This run uses the IHP SG13G2 PDK with a modified .lib file. The gates' delay, capacitance and power values were changed, so the results differ from those of the original IHP SG13G2. The other PDK files (.lef, .gds, wire RC) are unchanged.

$ cat config.mk
export PLATFORM = ihp-sg13g2
export DESIGN_NAME = pipeline_stage_regs
export DESIGN_NICKNAME = d
export VERILOG_FILES = /design/src/rtl/pipe_pkg.sv /design/src/rtl/pipe_reg.sv /design/src/rtl/pipeline_stage_regs.sv
export SDC_FILE = /design/constraint.sdc
export NUM_CORES = 1
export LEC_CHECK = 0
export BUFFER_PORTS_ARGS = -buffer_cell sg13g2_buf_2
export CELL_PAD_IN_SITES_DETAIL_PLACEMENT = 0
export CELL_PAD_IN_SITES_GLOBAL_PLACEMENT = 2
export CORE_MARGIN = 20
export CORE_UTILIZATION = 29
export CTS_CLUSTER_DIAMETER = 50
export CTS_CLUSTER_SIZE = 6
export DETAILED_ROUTE_END_ITERATION = 8
export HOLD_SLACK_MARGIN = 0.15
export LIB_FILES = /design/modified/sg13g2_stdcell_typ_1p20V_25C.lib
export PLACE_DENSITY = 0.78
export SLEW_MARGIN = 15
export SYNTH_ARGS = -nofsm -noshare
export SYNTH_HDL_FRONTEND = slang
export SYNTH_SLANG_ARGS = --single-unit
$ cat constraint.sdc
create_clock -name clk -period 0.8 [get_ports clk]
set_input_delay 0.12 -clock clk [delete_from_list [all_inputs] [get_ports clk]]
set_output_delay 0.12 -clock clk [all_outputs]
set_load 0.01 [all_outputs]
$ cat src/rtl/pipe_pkg.sv
// Shared widths, control-bundle bit positions and control payload types for the pipeline register banks.
package pipe_pkg;

    localparam int unsigned PIPE_DATA_W = 32;
    localparam int unsigned PIPE_RA_W   = 5;

    localparam int unsigned CTL_W  = 10;
    localparam int unsigned MCTL_W = 6;

    // id_ctrl / ex_ctrl bit positions
    localparam int unsigned CTL_REGDST   = 9;
    localparam int unsigned CTL_JUMP     = 8;
    localparam int unsigned CTL_BRANCH   = 7;
    localparam int unsigned CTL_MEMREAD  = 6;
    localparam int unsigned CTL_MEMTOREG = 5;
    localparam int unsigned CTL_MEMWRITE = 4;
    localparam int unsigned CTL_ALUSRC   = 3;
    localparam int unsigned CTL_ALUOP_HI = 2;
    localparam int unsigned CTL_ALUOP_LO = 1;
    localparam int unsigned CTL_REGWRITE = 0;

    // ex_mctrl / mem_ctrl bit positions
    localparam int unsigned M_JUMP     = 5;
    localparam int unsigned M_BRANCH   = 4;
    localparam int unsigned M_MEMREAD  = 3;
    localparam int unsigned M_MEMTOREG = 2;
    localparam int unsigned M_MEMWRITE = 1;
    localparam int unsigned M_REGWRITE = 0;

    typedef struct packed {
        logic       regdst;
        logic       jump;
        logic       branch;
        logic       mem_read;
        logic       mem_to_reg;
        logic       mem_write;
        logic       alu_src;
        logic [1:0] alu_op;
        logic       reg_write;
    } ctrl_t;

    typedef struct packed {
        logic jump;
        logic branch;
        logic mem_read;
        logic mem_to_reg;
        logic mem_write;
        logic reg_write;
    } mctrl_t;

endpackage

$ cat src/rtl/pipe_reg.sv
// Width-parameterised register: async active-low clear, then synchronous clear, then load enable.
module pipe_reg #(
    parameter int unsigned W = 1
) (
    input  logic         clk,
    input  logic         rst_n,
    input  logic         clr,
    input  logic         en,
    input  logic [W-1:0] d,
    output logic [W-1:0] q
);

    always_ff @(posedge clk or negedge rst_n) begin
        if (!rst_n) begin
            q <= '0;
        end else if (clr) begin
            q <= '0;
        end else if (en) begin
            q <= d;
        end
    end

endmodule

$ cat src/rtl/pipeline_stage_regs.sv
// IF/ID, ID/EX and EX/MEM register banks of the 5-stage datapath; each bank is a single pipe_reg.
module pipeline_stage_regs
    import pipe_pkg::*;
#(
    parameter int unsigned DATA_W = PIPE_DATA_W,
    parameter int unsigned RA_W   = PIPE_RA_W
) (
    input  logic              clk,
    input  logic              reset,

    input  logic              ifid_en,
    input  logic              ifid_flush,
    input  logic [DATA_W-1:0] if_pc_plus1,
    input  logic [DATA_W-1:0] if_instr,
    output logic [DATA_W-1:0] id_pc_plus1,
    output logic [DATA_W-1:0] id_instr,

    input  logic              idex_flush,
    input  logic [DATA_W-1:0] id_rs_data,
    input  logic [DATA_W-1:0] id_rt_data,
    input  logic [DATA_W-1:0] id_sext,
    input  logic [RA_W-1:0]   id_rt_addr,
    input  logic [RA_W-1:0]   id_rd_addr,
    input  logic [CTL_W-1:0]  id_ctrl,
    output logic [DATA_W-1:0] ex_pc_plus1,
    output logic [DATA_W-1:0] ex_instr,
    output logic [DATA_W-1:0] ex_rs_data,
    output logic [DATA_W-1:0] ex_rt_data,
    output logic [DATA_W-1:0] ex_sext,
    output logic [RA_W-1:0]   ex_rt_addr,
    output logic [RA_W-1:0]   ex_rd_addr,
    output logic [CTL_W-1:0]  ex_ctrl,

    input  logic [DATA_W-1:0] ex_branch_addr,
    input  logic [DATA_W-1:0] ex_alu_res,
    input  logic [DATA_W-1:0] ex_rt_fwd,
    input  logic              ex_zero,
    input  logic [RA_W-1:0]   ex_dest_addr,
    input  logic [MCTL_W-1:0] ex_mctrl,
    output logic [DATA_W-1:0] mem_branch_addr,
    output logic [DATA_W-1:0] mem_alu_res,
    output logic [DATA_W-1:0] mem_rt,
    output logic              mem_zero,
    output logic [RA_W-1:0]   mem_dest_addr,
    output logic [MCTL_W-1:0] mem_ctrl
);

    localparam int unsigned IFID_W  = 2 * DATA_W;
    localparam int unsigned IDEX_W  = 5 * DATA_W + 2 * RA_W + CTL_W;
    localparam int unsigned EXMEM_W = 3 * DATA_W + 1 + RA_W + MCTL_W;

    logic [IFID_W-1:0]  ifid_q;
    logic [IDEX_W-1:0]  idex_q;
    logic [EXMEM_W-1:0] exmem_q;

    // IF/ID: flush (branch squash) beats hold
    pipe_reg #(.W(IFID_W)) u_ifid (
        .clk   (clk),
        .rst_n (reset),
        .clr   (ifid_flush),
        .en    (ifid_en),
        .d     ({if_pc_plus1, if_instr}),
        .q     (ifid_q)
    );
    assign {id_pc_plus1, id_instr} = ifid_q;

    // ID/EX: loads every edge; flush inserts an all-zero bubble
    pipe_reg #(.W(IDEX_W)) u_idex (
        .clk   (clk),
        .rst_n (reset),
        .clr   (idex_flush),
        .en    (1'b1),
        .d     ({id_pc_plus1, id_instr, id_rs_data, id_rt_data, id_sext,
                 id_rt_addr, id_rd_addr, id_ctrl}),
        .q     (idex_q)
    );
    assign {ex_pc_plus1, ex_instr, ex_rs_data, ex_rt_data, ex_sext,
            ex_rt_addr, ex_rd_addr, ex_ctrl} = idex_q;

    // EX/MEM: free-running capture
    pipe_reg #(.W(EXMEM_W)) u_exmem (
        .clk   (clk),
        .rst_n (reset),
        .clr   (1'b0),
        .en    (1'b1),
        .d     ({ex_branch_addr, ex_alu_res, ex_rt_fwd, ex_zero,
                 ex_dest_addr, ex_mctrl}),
        .q     (exmem_q)
    );
    assign {mem_branch_addr, mem_alu_res, mem_rt, mem_zero,
            mem_dest_addr, mem_ctrl} = exmem_q;

endmodule

$ cat ihp-sg13g2_excerpts/config.mk
# Some lines of ihp-sg13g2/config.mk
# A value set with ?= is a default, which the design's own settings replace.
export DONT_USE_CELLS += \
sg13g2_lgcp_1 \
sg13g2_sighold \
sg13g2_slgcp_1 \
sg13g2_dfrbp_2
export IO_PLACER_V ?= Metal2
export IO_PLACER_H ?= Metal3
export CORE_MARGIN ?= 17.5
export PLACE_DENSITY ?= 0.65
export MIN_ROUTING_LAYER    ?= Metal2
export MAX_ROUTING_LAYER    ?= Metal5
$ cat ihp-sg13g2_excerpts/tech.lef
# Some lines of ihp-sg13g2/lef/sg13g2_tech.lef
LAYER Metal1
  TYPE ROUTING ;
  DIRECTION HORIZONTAL ;
  PITCH 0.42 ;
  WIDTH 0.16 ;
END Metal1
LAYER Metal2
  TYPE ROUTING ;
  DIRECTION VERTICAL ;
  PITCH 0.48 ;
  WIDTH 0.20 ;
END Metal2
LAYER Metal3
  TYPE ROUTING ;
  DIRECTION HORIZONTAL ;
  PITCH 0.42 ;
  WIDTH 0.20 ;
END Metal3
LAYER Metal4
  TYPE ROUTING ;
  DIRECTION VERTICAL ;
  PITCH 0.48 ;
  WIDTH 0.20 ;
END Metal4
LAYER Metal5
  TYPE ROUTING ;
  DIRECTION HORIZONTAL ;
  PITCH 0.42 ;
  WIDTH 0.20 ;
END Metal5
# Some lines of ihp-sg13g2/lef/sg13g2_stdcell.lef
SITE CoreSite
  CLASS CORE ;
  SIZE 0.48 BY 3.78 ;
END CoreSite
$ cat ihp-sg13g2_excerpts/setRC.tcl
# Some lines of ihp-sg13g2/setRC.tcl
# kohm/um and pF/um, for estimates until the routed wires are extracted.
set_layer_rc -layer Metal2 -resistance 2.53519E-03 -capacitance 1.69121E-04
set_layer_rc -layer Metal3 -resistance 1.54329E-03 -capacitance 1.82832E-04
set_layer_rc -layer Metal4 -resistance 6.31424E-04 -capacitance 1.66454E-04
set_layer_rc -layer Metal5 -resistance 6.84051E-04 -capacitance 8.57431E-05
set_wire_rc -signal -resistance 2.07259E-03 -capacitance 1.73072E-04
set_wire_rc -clock -resistance 2.48603E-03 -capacitance 1.44812E-04
$ cat ihp-sg13g2_excerpts/modified/cells.lib
/* Modified .lib (not the original IHP SG13G2 values) */
/* An excerpt, not the whole library; the values are the modified ones that the flow read. It holds,
   for a selection of cell families, the type with the most total area after synthesis (run 1). Some
   cells of the worst setup path after synthesis (run 1) are included. Some of that path's arcs have
   their delay table, with only the index points near the path's slews and loads. Further tables are
   examples, with their first few index points only. Other cells, attributes and tables are omitted.
   */
/* /design/modified/sg13g2_stdcell_typ_1p20V_25C.lib (modified) */
library (sg13g2_stdcell_typ_1p20V_25C) {
  delay_model : table_lookup;
  capacitive_load_unit (1,pf);
  leakage_power_unit : "1pW";
  time_unit : "1ns";
  voltage_unit : "1V";
  nom_voltage : 1.2;
  power_lut_template (POWER_7x7ds1) {
    variable_1 : input_transition_time;
    variable_2 : total_output_net_capacitance;
  }
  lu_table_template (TIMING_DELAY_7x7ds1) {
    variable_1 : input_net_transition;
    variable_2 : total_output_net_capacitance;
  }
  power_lut_template (passive_POWER_7x1ds1) {
    variable_1 : input_transition_time;
  }
  cell (sg13g2_a21oi_1) {
    area : 9.072;
    cell_leakage_power : 296.495;
    pin (Y) {
      direction : "output";
      function : "!((A1*A2)+B1)";
      max_capacitance : 0.3;
      timing () {
        related_pin : "A1";
        timing_sense : negative_unate;
        timing_type : combinational;
        cell_rise (TIMING_DELAY_7x7ds1) {
          index_1 ("0.0186, 0.0966, 0.174");
          index_2 ("0.001, 0.0234");
          values ( \
            "0.0286152, 0.109009", \
            "0.0443152, 0.128809", \
            "0.0529093, 0.145456" \
          );
        }
      }
    }
    pin (A1) {
      direction : "input";
      capacitance : 0.00437018;
    }
    pin (A2) {
      direction : "input";
      capacitance : 0.00442176;
    }
    pin (B1) {
      direction : "input";
      capacitance : 0.00417352;
    }
  }
  cell (sg13g2_buf_16) {
    area : 45.36;
    cell_leakage_power : 3352.64;
    pin (X) {
      direction : "output";
      function : "A";
      max_capacitance : 4.8;
      timing () {
        related_pin : "A";
        timing_sense : positive_unate;
        timing_type : combinational;
        cell_fall (TIMING_DELAY_7x7ds1) {
          index_1 ("0.0186, 0.0966, 0.174");
          index_2 ("0.001, 0.3744");
          values ( \
            "0.0536545, 0.110126", \
            "0.0851334, 0.142705", \
            "0.106034, 0.165341" \
          );
        }
      }
      internal_power () {
        related_pin : "A";
        rise_power (POWER_7x7ds1) {
          index_1 ("0.0186, 0.0966, 0.174");
          index_2 ("0.001, 0.3744");
          values ( \
            "0.043216, 0.0480923", \
            "0.0425365, 0.045921", \
            "0.0432287, 0.0451792" \
          );
        }
      }
    }
    pin (A) {
      direction : "input";
      capacitance : 0.0196074;
    }
  }
  cell (sg13g2_dfrbpq_1) {
    area : 48.9888;
    cell_leakage_power : 857.667;
    pin (Q) {
      direction : "output";
      function : "IQ";
      max_capacitance : 0.3;
      timing () {
        related_pin : "CLK";
        timing_sense : non_unate;
        timing_type : rising_edge;
        cell_rise (TIMING_DELAY_7x7ds1) {
          index_1 ("0.0186, 0.0966, 0.174");
          index_2 ("0.001, 0.0234");
          values ( \
            "0.12505, 0.177245", \
            "0.155106, 0.207762", \
            "0.175642, 0.2282" \
          );
        }
      }
    }
    pin (CLK) {
      direction : "input";
      capacitance : 0.00324053;
      internal_power () {
        rise_power (passive_POWER_7x1ds1) {
          index_1 ("0.0186, 0.0966");
          values ( \
            "0.0055234, 0.00533025" \
          );
        }
      }
    }
    pin (D) {
      direction : "input";
      capacitance : 0.00166096;
    }
    pin (RESET_B) {
      direction : "input";
      capacitance : 0.00595139;
    }
    ff (IQ,IQN) {
      clear : "RESET_B'";
      clocked_on : "CLK";
      next_state : "D";
    }
  }
  cell (sg13g2_nand2b_1) {
    area : 9.072;
    cell_leakage_power : 214.792;
    pin (Y) {
      direction : "output";
      function : "!(!A_N*B)";
      max_capacitance : 0.3;
      timing () {
        related_pin : "A_N";
        timing_sense : positive_unate;
        timing_type : combinational;
        cell_rise (TIMING_DELAY_7x7ds1) {
          index_1 ("0.0186, 0.0966");
          index_2 ("0.001, 0.0234");
          values ( \
            "0.0328166, 0.0740647", \
            "0.0538279, 0.0954356" \
          );
        }
      }
    }
    pin (A_N) {
      direction : "input";
      capacitance : 0.00302694;
    }
    pin (B) {
      direction : "input";
      capacitance : 0.00408425;
    }
  }
  cell (sg13g2_nor2b_2) {
    area : 12.7008;
    cell_leakage_power : 556.339;
    pin (Y) {
      direction : "output";
      function : "!(A+!B_N)";
      max_capacitance : 0.6;
      timing () {
        related_pin : "A";
        timing_sense : negative_unate;
        timing_type : combinational;
        cell_rise (TIMING_DELAY_7x7ds1) {
          index_1 ("0.0186, 0.0966");
          index_2 ("0.001, 0.0468");
          values ( \
            "0.022427, 0.12185", \
            "0.0374529, 0.147637" \
          );
        }
      }
      internal_power () {
        related_pin : "B_N";
        rise_power (POWER_7x7ds1) {
          index_1 ("0.0186, 0.0966, 0.174");
          index_2 ("0.001, 0.0468, 0.078");
          values ( \
            "0.0048858, 0.00516385, 0.00515277", \
            "0.00480607, 0.00507397, 0.00507652", \
            "0.00477154, 0.00504431, 0.00504408" \
          );
        }
      }
    }
    pin (A) {
      direction : "input";
      capacitance : 0.00601195;
    }
    pin (B_N) {
      direction : "input";
      capacitance : 0.0028413;
    }
  }
}
# results with the modified .lib
After elaboration in Yosys (flattened, before gate mapping)
Index checks and enable logic that the tools add are counted.
{"block": "word_totals", "latchBits": 0, "mem_count": 0, "inputBits": 293, "mem_bits_ro": 0, "out_inout_bits": 352, "register_bits": 352, "mem_bits_rw": 0, "elab_cells": 7}
{"block": "op_classes", "n_shift": 0, "div_mod_pow": 0, "multipliers": 0, "mux": 3, "reduce_logical": 1, "order_cmp": 0, "n_eq_ne": 0, "addsub": 0, "n_bitwise": 0}
{"cell": "180-bit two-way mux", "n": 1}
{"cell": "64-bit two-way mux", "n": 2}
{"cell": "2-bit nonzero test", "n": 1}

Logic depth before layout (Yosys ltp)
Gate-level depths: netlist (run 1).
{"block": "depth", "word_depth": 2, "ltp_mapped": 4, "depth_no_buf": 2}

By module
From an unflattened synthesis (run 1), not the netlist that was laid out.
{"block": "unflattened", "cells_unflattened": 1527, "area_unflattened_um2": 28377.2}
{"module": "pipe_reg at u_idex", "n_inst": 1, "area_each_um2": 14529.7, "cells_per_inst": 780}
{"module": "pipe_reg at u_exmem", "n_inst": 1, "area_each_um2": 8645.6, "cells_per_inst": 468}
{"module": "pipe_reg at u_ifid", "n_inst": 1, "area_each_um2": 5187.4, "cells_per_inst": 277}
{"module": "pipeline_stage_regs", "n_inst": 1, "area_each_um2": 14.5, "cells_per_inst": 2}

Least setup slack after synthesis (run 1)
OpenSTA, ideal clock, no wires.
{"block": "synth_timing", "path_kind": "input port to flip-flop", "from": "input port idex_flush", "to": "register u_idex.q[116]", "setup_ns": 0.092, "path_buffers": 3, "required_ns": 0.708, "cell_stages": 4, "arrival_ns": 0.355, "setup_slack_ns": 0.353, "path_cell_list": "buf_16 buf_16 buf_16 nor2b_2"}
{"block": "synth_between", "elab_chain_cells": 1}
{"element": "start, declared", "line": "pipeline_stage_regs.sv:18", "rtl": "input logic idex_flush,"}
{"element": "180-bit two-way mux", "line": "pipe_reg.sv:16", "rtl": "end else if (clr) begin"}
{"element": "end signal, assigned", "line": "pipe_reg.sv:15", "rtl": "q <= '0;"}
{"element": "end signal, assigned", "line": "pipe_reg.sv:17", "rtl": "q <= '0;"}
{"element": "end signal, assigned", "line": "pipe_reg.sv:19", "rtl": "q <= d;"}
{"element": "end, declared", "line": "pipe_reg.sv:10", "rtl": "output logic [W-1:0] q"}
No other way between the ends.
A chain may end at the register's enable or synchronous reset.

Use of the excerpt's cells after synthesis (run 1)
{"cell": "dfrbpq_1", "n": 352, "total_area_um2": 17244.1}
{"cell": "nor2b_2", "n": 100, "total_area_um2": 1270.1}
{"cell": "buf_16", "n": 13, "total_area_um2": 589.7}
{"cell": "a21oi_1", "n": 64, "total_area_um2": 580.6}
{"cell": "nand2b_1", "n": 64, "total_area_um2": 580.6}
{"cell": "other types (5)", "n": 172, "total_area_um2": 1691.0}
{"cell": "all cells", "n": 765, "total_area_um2": 21956.1}

Slew, load and delay along the worst setup path after synthesis (run 1)
OpenSTA, ideal clock, no wires.
{"block": "synth_path_start", "path_kind": "input port to flip-flop", "port_arrival_ns": 0.1200}
{"cell": "buf_16", "arc": "A->X", "edges": "fall->fall", "input_transition_ns": 0.0000, "fanout": 9, "output_load_pF": 0.0519, "cell_delay_ns": 0.0538}
{"cell": "buf_16", "arc": "A->X", "edges": "fall->fall", "input_transition_ns": 0.0213, "fanout": 10, "output_load_pF": 0.1928, "cell_delay_ns": 0.0838}
{"cell": "buf_16", "arc": "A->X", "edges": "fall->fall", "input_transition_ns": 0.0438, "fanout": 10, "output_load_pF": 0.0585, "cell_delay_ns": 0.0726}
{"cell": "nor2b_2", "arc": "A->Y", "edges": "fall->rise", "input_transition_ns": 0.0235, "fanout": 1, "output_load_pF": 0.0016, "cell_delay_ns": 0.0248}
{"block": "synth_path_end", "arrival_ns": 0.3549, "required_ns": 0.7076, "setup_slack_ns": 0.3526}

# results with the modified .lib
==> results of run 1 <==
==> cell families (layout without fill, tap and decap cells) <==
family,Yosys count,count (layout)
AO/OA/AOI/OAI,64,64
buffers and inverters,41,1455
flip-flops,352,352
AND/OR/NAND/NOR,308,308
==> cell usage after synthesis <==
library cell / count / area, sq um
nand2_1: 64 / 464.5
nor2b_1: 80 / 725.8
a21oi_1: 64 / 580.6
buf_16: 13 / 589.7
buf_8: 14 / 330.2
nor2b_2: 100 / 1270
buf_4: 8 / 116.1
buf_2: 6 / 54.43
nand2b_1: 64 / 580.6
dfrbpq_1: 352 / 17240
==> area by class of cell <==
cell class	instances	area, sq um	share of cell area [%]
multi-input cells	372	3622	8.594
clock buffers	98	4402	10.45
flip-flops and latches	352	17300	41.06
clock inverters	19	143.3	0.3402
repair buffers	1338	16670	39.56
==> per-stage QoR <==
step	area, sq um	util (%)	setup WS (ps)
after floorplan	21960	-	352.6
after global placement	28500	38.13	82.01
after detailed placement	28500	38.14	-81.83
after CTS	38450	51.45	-9.689
after global routing	42140	56.39	-18.89
final	42140	56.39	-30.90
==> how the worst min path moves through the flow <==
stage	startpoint	cells past startpoint	slack, ps	to
after floorplan	ex_mctrl[0]	0	150	u_exmem.q[0]
after global placement	ex_branch_addr[30]	1	200	u_exmem.q[106]
after detailed placement	ex_branch_addr[25]	1	200	u_exmem.q[101]
after CTS	id_rt_data[8]	2	-170	u_idex.q[60]
after global routing	reset	3	160	u_idex.q[60]
final	ifid_en	4	170	u_ifid.q[56]
==> routing by layer <==
metal / GRT usage, % / wire length [um] / vias up
Metal5: 0.1038 / 165 / -
Metal4: 0.2666 / 3074 / 8
Metal3: 16.32 / 38810 / 386
Metal2: 24.92 / 46220 / 5787
Metal1: - / - / 5513
==> sequential cells by signal, summed over array words and instances, names as in the netlist <==
signal     cells
u_ifid.q      64
u_idex.q     180
u_exmem.q    108
==> where the power goes <==
group / total [mW] / internal, mW / switching, mW
sequential: 12.6 / 12.3 / 0.316
clock: 18.6 / 10.5 / 8.10
combinational: 3.53 / 1.72 / 1.81
total: 34.7 / 24.5 / 10.2
==> what timing repair did <==
action | 4_1_cts | 5_1_grt
pin swaps | 0 | 0
setup endpoints to repair | 13 | 25
endpoints found under the hold margin | 345 | 177
setup buffers | 0 | 4
gates resized for setup | 13 | 26
hold buffers | 327 | 219
==> tightest hold or removal path, stage by stage <==
cell	delay (ps)
buf_2	140
buf_2	140
nand2b_1	60
a21oi_1	30
==> results.md, run 1 <==
- Status: finished, violations left
- Failing checks: fanout limit, setup timing
- Critical path cell sequence: buf_2, dlygate4sd3_1, buf_8, buf_1
- Slew Limit Fails: 0
- Inserted Diodes: 0
- Most frequent cells in the layout: buf_2, dlygate4sd3_1, dfrbpq_1
- CTS tree: done
- VDD IR max: approximately 14 mV
- Share of cells above drive strength 1: 44.70%
- Max incr delay on CP: ~460 ps
- Crit start category: input port
- Most common cell after layout, fill and taps aside: buf_2
- Chip Height: approximately 320 um
- Finished Layout Cells: around 2200
- Final Hold Fails: 0
- Avg Synthesized Cell Area: ~29 sq um
- Die area: roughly 99000 sq um
- RR Startpoint: u_ifid.q[19]
- Mapped Area: ~22000 sq um
- First-pass GRT wire length: roughly 110000 um
- R2R depth: 4
- Max Freq: approximately 1200 MHz
- Area Growth Syn to Fin: 91.93%
- Mapped Cells: between 700 and 800
- Clock sinks: around 350
- DIE WIDTH: roughly 320 um
- P per Cell Area: slightly above 800 nW/um^2
- Rows: 72
- Post-synthesis mux area share: 0%
- Final Critical Period: just over 800 ps
- Simple-gate share of the synthesized area: 13.85%
- Xor/xnor cell area share of the yosys netlist: 0%
- Ys Warns: 1
- Max clock buf depth: 3
- GP Congestion: roughly 0.57
- R2R Path End: u_ifid.q[19]
- Io pins: between 600 and 700
- Final setup margin: -30.90 ps
- CTS buffer count: 83
- WL per Instance: around 41 um
- Complex-gate fraction of the synthesized area: 2.644%
- Detailed Route WL: approximately 90000 um
- Initial antenna violation count: 0
- Register area share after synthesis: 78.54%
- Post-route DRC: 0
- Setup TNS: -469.6 ps
- Hold_ws: 170.6 ps
- Synthesized Nets: about 1100
- Largest net degree at the start of global routing: 17
- Crit path to: u_idex.q[15]
- Clock Latency Late Sink: ~360 ps
- Iter 0 DRT Violations: 737
- CP Max Fanout: 8
- All-Layer GR Usage: 10.19%
- Post-DRT Antenna Nets: 0
- Total global routing overflow: 0
- Vias per inst: 5.367
- Nets: roughly 2400
- Number of global-route vias before repair: 11325
- Leakage power: a little over 6000 nW
- Yosys reg bits: around 350
- Worst setup path class: input port to asynchronous set/reset pin
- Filler Cell Count: between 3000 and 4000
- Fin crit share: 103.9%
- Final setup viols: 28
- Clock slew at reported path FFs: approximately 20 ps
- Slew headroom: 89.97%
- Critical path's top delay family: buffers and inverters
- Critical Path RT: slightly above 1000 ps
- Total chip power: about 35 mW
- I/O Buffers: 644
- MaxCap Viol Count: 0
- Core ar.: 74720 sq um
- Worst Path Arrival: between 1000 and 1500 ps
- Slew of the pin with the lowest slew margin: 251.5 ps
- Well Taps: 0
- Initial Util: about 30%
- Drt first pass iters: 5
- Setup Skew: between 5 and 6 ps
- CTS H-Tree Depth: 4
- Worst Setup SP: reset
- WP buf/inv: 4
- Vias: ~12000
- Cell variety after synth: 10
- Root Driver: buf_8
- Largest family of logic cells by synthesized area: simple AND/OR/NAND/NOR gates
- Hold crit path type: input port to flip-flop
- WP depth: 4
- Element type at the critical path end: asynchronous set/reset pin
- Internal reg-to-reg setup slack: 100 ps
- Placed Cells: 1512
- Max-fanout violation count: 1
- DPL Wire Length: 54140 um
- Slowest cell on the critical path: dlygate4sd3_1
Note: power is estimated with default switching activity, not from simulation.
==> inputs of run 2 (changes only) <==
CTS_CLUSTER_SIZE = 5   (was 6)
SETUP_SLACK_MARGIN = 0.3   (was unset)
# results with the modified .lib
==> results.md, run 2 (synthesized netlist as in run 1, its figures left out) <==
- Initial Util: 29.38% (unchanged)
- Slew of the pin with the lowest slew margin: 243.8 ps (-7.641 ps)
- Most frequent cells in the layout: buf_2, dlygate4sd3_1, buf_8
- I/O Buffers: 644 (unchanged)
- Max clock buf depth: 3 (unchanged)
- Worst Path Arrival: 1010 ps (-30 ps)
- Final Hold Fails: 0 (unchanged)
- Largest net degree at the start of global routing: 17 (unchanged)
- Critical Path RT: 1050 ps (+40 ps)
- Failing checks: fanout limit
- CTS H-Tree Depth: 4 (unchanged)
- Element type at the critical path end: flip-flop
- Share of cells above drive strength 1: 54.89% (+10 points)
- CTS buffer count: 93 (+12%)
- Cell mode on critical path: buf_2
- Max reg flops: 180 (unchanged)
- Filler Cell Count: 3433 (-0.41%)
- Iter 0 DRT Violations: 587 (-20%)
- Leakage power: 6107 nW (+1.1%)
- Rows: 72 (unchanged)
- Critical path cell sequence: buf_2, buf_8, dlygate4sd3_1, buf_1, buf_2, nor2b_1
- Clock Latency Late Sink: 350 ps (about the same)
- CTS tree: done
- Setup TNS: 0 ps (+469.6 ps)
- Hold crit path type: input port to flip-flop
- Worst setup path class: input port to flip-flop
- Number of global-route vias before repair: 11630 (+2.7%)
- Post-route DRC: 0 (unchanged)
- Vias per inst: 5.403 (+0.67%)
- Total global routing overflow: 0 (unchanged)
- DIE WIDTH: 315.2 um (unchanged)
- Die area: 99320 sq um (unchanged)
- VDD IR max: 35.92 mV (+150%)
- Final Critical Period: 754.0 ps (-76.91 ps)
- DPL Wire Length: 54140 um (unchanged)
- Biggest regs: u_idex.q: 180 flops, u_exmem.q: 108 flops, u_ifid.q: 64 flops
- P per Cell Area: 825.5 nW/um^2 (+0.22%)
- CP Max Fanout: 8 (unchanged)
- RSZ-0062 raised after global routing: true
- Io pins: 645 (unchanged)
- Final setup margin: 46.01 ps (+76.91 ps)
- Area Growth Syn to Fin: 92.03% (about the same)
- Fin crit share: 94.25% (-9.6 points)
- Slowest cell on the critical path: dlygate4sd3_1
- Max incr delay on CP: 380 ps (-80 ps)
- Core ar.: 74720 sq um (unchanged)
- Max Freq: 1326 MHz (+10%)
- Most common cell after layout, fill and taps aside: buf_2
- Well Taps: 0 (unchanged)
- WL per Instance: 41.71 um (+3.0%)
- Initial antenna violation count: 0 (unchanged)
- Final setup viols: 0 (-100%)
- MaxCap Viol Count: 0 (unchanged)
- Top reg by flops: u_idex.q
- Slew Limit Fails: 0 (unchanged)
- All-Layer GR Usage: 10.21% (+0.027 points)
- Slew headroom: 90.28% (+0.30 points)
- Nets: 2322 (-4.8%)
- Status: finished, violations left
- Post-DRT Antenna Nets: 0 (unchanged)
- Clock sinks: 352 (unchanged)
- Chip Height: 315.2 um (unchanged)
- Inserted Diodes: 0 (unchanged)
- Root Driver: buf_8
- GP Congestion: 0.5700 (unchanged)
- Drt first pass iters: 5 (unchanged)
- Vias: 11054 (-5.5%)
- First-pass GRT wire length: 110000 um (+1.0%)
- Place WS: -81.83 ps (unchanged)
- Max-fanout violation count: 1 (unchanged)
- Crit start category: input port
- Detailed Route WL: 85330 um (-3.3%)
- Setup Skew: 4.361 ps (-0.7732 ps)
- Clock slew at reported path FFs: 20 ps (about the same)
-- run 2: final timing paths --
path	endpoint	start	depth (start not counted)	slack [ps]
min reg2reg	u_idex.q[121]	u_ifid.q[5]	2	300
min in group asynchronous	u_exmem.q[94]	reset	2	90
max reg2reg	u_ifid.q[60]	u_ifid.q[60]	4	310
max in group asynchronous	u_exmem.q[49]	reset	3	280
max	u_idex.q[40]	idex_flush	6	50
min	u_idex.q[126]	idex_flush	4	50
-- run 2: area by class of cell --
cell class / instances / area (sq um) / share of cell area [%]
Sequential cell: 352 / 17580 / 41.70
Timing Repair Buffer: 1210 / 16400 / 38.91
Clock buffer: 102 / 4496 / 10.66
Multi-Input combinational cell: 372 / 3622 / 8.589
Clock inverter: 10 / 59.88 / 0.1420
-- run 2: layer usage --
metal / wire length, um / track usage (%)
Metal3: 37730 / 16.37
Metal4: 2803 / 0.4042
Metal5: 60 / 0
Metal2: 44740 / 24.98
-- run 2: report_power, final --
part | internal (mW) | switching [mW]
clock network | 10.6 | 7.91
registers | 12.4 | 0.373
logic | 1.76 | 1.78
-- run 2: what timing repair did --
action	in CTS	in global routing
resized for setup	221	172
pin swaps	0	0
setup buffers	64	13
setup endpoints to repair	352	417
hold buffers	338	42
gates cloned	0	0
endpoints found under the hold margin	340	218
-- run 2: through the flow --
stage | area (sq um) | utilization [%] | total power [mW] | hold WS, ps | instances
after CTS | 40810 | 54.61 | 34.08 | -132.3 | 2026
after detailed placement | 28500 | 38.14 | 14.79 | 195.4 | 1512
after floorplan | 21960 | - | 13.32 | 145.8 | 765
final | 42160 | 56.42 | 34.80 | 46.79 | 2046
after global routing | 42160 | 56.42 | 35.85 | 21.86 | 2046
after global placement | 28500 | 38.13 | 14.76 | 195.6 | 1511
-- run 2: worst max-delay path: cells and delay by family --
kind,cells,cell delay [ps]
and+or+nand+nor,1,70
buffers and inverters,5,810
==> inputs of run 3 (changes only) <==
SYNTH_HIERARCHICAL = 1   (was unset)
# results with the modified .lib
==> results.md, run 3 <==
- Status: finished, violations left
- Failing checks: fanout limit
- Max clock buf depth: 3 (unchanged)
- Element type at the critical path end: flip-flop
- I/O Buffers: 644 (unchanged)
- Largest area contributor in the netlist: dfrbpq_1
- Core ar.: 96860 sq um (+30%)
- Setup Skew: 11.28 ps (+6.915 ps)
- Top cell type's share of synthesized area: 60.77% (-18 points)
- Clock Latency Late Sink: 290 ps (-60 ps)
- Drt first pass iters: 5 (unchanged)
- CTS tree: done
- First-pass GRT wire length: 132300 um (+20%)
- R2R Path End: u_ifid/q[57]
- Initial Util: 29.30% (-0.085 points)
- Most frequent cells in the layout: buf_1, buf_2, nand2_1, nand2b_1, a21oi_1
- Initial antenna violation count: 0 (unchanged)
- Nets: 3299 (+42%)
- Yosys reg bits: 352 (unchanged)
- Top FF cell, synth: dfrbpq_1
- Hold_ws: 39.95 ps (-6.844 ps)
- Register area share after synthesis: 60.77% (-18 points)
- RR Startpoint: u_ifid/q[57]
- Final setup margin: 33.56 ps (-12.45 ps)
- Synth area leaders: dfrbpq_1, a21oi_1, nand2b_1
- Top reg by flops: u_idex/q
- Slowest cell on the critical path: dlygate4sd3_1
- Filler Cell Count: 5056 (+47%)
- VDD IR max: 20.32 mV (-43%)
- Iter 0 DRT Violations: 827 (+41%)
- Dpl cell area: 33970 sq um (+19%)
- Slew headroom: 90.65% (+0.38 points)
- Slew of the pin with the lowest slew margin: 234.3 ps (-9.504 ps)
- Leakage power: 8104 nW (+33%)
- Well Taps: 0 (unchanged)
- Die area: 124500 sq um (+25%)
- Mapped Area: 28380 sq um (+29%)
- Final setup viols: 0 (unchanged)
- CTS H-Tree Depth: 4 (unchanged)
- Max-fanout violation count: 1 (unchanged)
- GP Congestion: 0.6455 (+13%)
- WL per Instance: 32.01 um (-23%)
- Critical Path RT: 990 ps (-60 ps)
- DPL Wire Length: 63620 um (+18%)
- CTS buffer count: 94 (+1.1%)
- Worst Path Arrival: 960 ps (-50 ps)
- Max Freq: 1305 MHz (-1.6%)
- Synth cell count leaders: a21oi_1, dfrbpq_1, nand2_1, nand2b_1, buf_8
- Post-route DRC: 0 (unchanged)
- Total global routing overflow: 0 (unchanged)
- Final Hold Fails: 0 (unchanged)
- Worst setup path class: input port to flip-flop
- Finished Cell Area: 51000 sq um (+21%)
- Rows: 82 (+14%)
- Clock sinks: 352 (unchanged)
- Inserted Diodes: 0 (unchanged)
- Largest net degree at the start of global routing: 361 (+344)
- Critical path cell sequence: buf_4, buf_8, dlygate4sd3_1, buf_1, nand2b_1, a21oi_1
- Ys Warns: 6 (+5)
- Place WS: 61.51 ps (+143.3 ps)
- Crit start category: input port
- P per Cell Area: 711.6 nW/um^2 (-14%)
- Clock slew at reported path FFs: 20 ps (about the same)
- Vias per inst: 5.388 (-0.27%)
- Cell variety after synth: 11 (+1)
- Mapped Cells: 1527 (+100%)
- Routed wl Metal3: 49410 um (+31%)
- FF+latch area: 17740 sq um (+0.91%)
- Vias: 16305 (+48%)
- DIE WIDTH: 352.8 um (+12%)
- Io pins: 645 (unchanged)
- Multi-input gate area: 8941 sq um (+150%)
- Internal reg-to-reg setup slack: 280 ps (-30 ps)
- Detailed Route WL: 96870 um (+14%)
- Final Critical Period: 766.4 ps (+12.45 ps)
- Hold crit path type: input port to flip-flop
- Avg Synthesized Cell Area: 18.58 sq um (-35%)
- Crit path to: u_ifid/q[17]
- CP Max Fanout: 8 (unchanged)
- Fin crit share: 95.81% (+1.6 points)
- Most common cell after layout, fill and taps aside: buf_1
- All-Layer GR Usage: 9.407% (-0.81 points)
- Metal4 wire length: 1889 um (-33%)
- Max reg flops: 180 (unchanged)
- Area Growth Syn to Fin: 79.72%
- Setup TNS: 0 ps (unchanged)
- Biggest regs: u_idex/q: 180 flops, u_exmem/q: 108 flops, u_ifid/q: 64 flops
- MaxCap Viol Count: 0 (unchanged)
- Chip Height: 352.8 um (+12%)
- Number of global-route vias before repair: 16788 (+44%)
- Metal2 Routed Length: 45520 um (+1.7%)
- Post-DRT Antenna Nets: 0 (unchanged)
- Root Driver: buf_16
- Worst Setup SP: ifid_en
- Slew Limit Fails: 0 (unchanged)
- Max incr delay on CP: 410 ps (+30 ps)
- R2R depth: 4 (unchanged)
- Share of cells above drive strength 1: 37.18% (-18 points)
- RSZ-0062 raised after global routing: true
-- run 3: timing repair --
| action | 4_1_cts | 5_1_grt |
|---|---|---|
| endpoints found under the setup margin | 352 | 414 |
| setup buffers | 270 | 143 |
| hold endpoints to repair | 304 | 122 |
| pin swaps | 0 | 1 |
| gates resized for setup | 401 | 161 |
| hold buffers | 293 | 10 |
-- run 3: cell type report --
cell class	count	share of cell area, %
timing repair buffer	1499	38.62
clock inverter	14	0.1637
clock buffer	102	8.859
sequential	352	34.79
multi-input combinational	1056	17.53
tie	3	0.04269
-- run 3: cells by family (layout without fill, tap and decap cells) --
kind of cell,count (synthesis),after routing,synth area share [%]
compound gates,352,352,11.25
simple gates,704,704,20.26
flops,352,352,60.77
other cells,2,3,0.05115
buf+inv,117,1615,7.673
-- run 3: where the power goes --
group	switching [mW]	total (mW)	internal [mW]
Sequential	0.478	13.0	12.5
Clock	7.81	18.5	10.7
Combinational	2.51	4.77	2.25
Total	10.8	36.3	25.5
-- run 3: worst min path at each step --
stage                      start       endpoint  slack [ps]  depth (start not counted)
floorplan            if_instr[0]    u_ifid/q[0]         190                          2
global placement    u_ifid/q[13]  u_idex/q[129]         230                          2
detailed placement  u_ifid/q[34]  u_idex/q[150]         230                          2
CTS                   idex_flush   u_idex/q[61]         -20                          3
global route          idex_flush   u_idex/q[61]         -50                          3
finish                idex_flush   u_idex/q[61]          40                          3
-- run 3: worst max-delay path: cells and delay by family --
kind                   cells  cell delay (ps)
buffers and inverters      4              740
and+or+nand+nor            1               70
AOI/OAI and AO/OA          1               40
-- run 3: stage by stage --
stage | util [%] | total power [mW] | cells
2_1_floorplan | - | 14.40 | 1528
3_3_place_gp | 35.08 | 15.88 | 2195
3_5_place_dp | 35.08 | 15.91 | 2195
4_1_cts | 50.08 | 35.82 | 2874
5_1_grt | 52.65 | 37.69 | 3026
6_report | 52.65 | 36.29 | 3026
-- run 3: metal layers --
layer   GRT usage, %  part of all wire, %
Metal5             0                0.051
Metal4        0.1110                  1.9
Metal3         17.86                   51
Metal2         19.74                   47
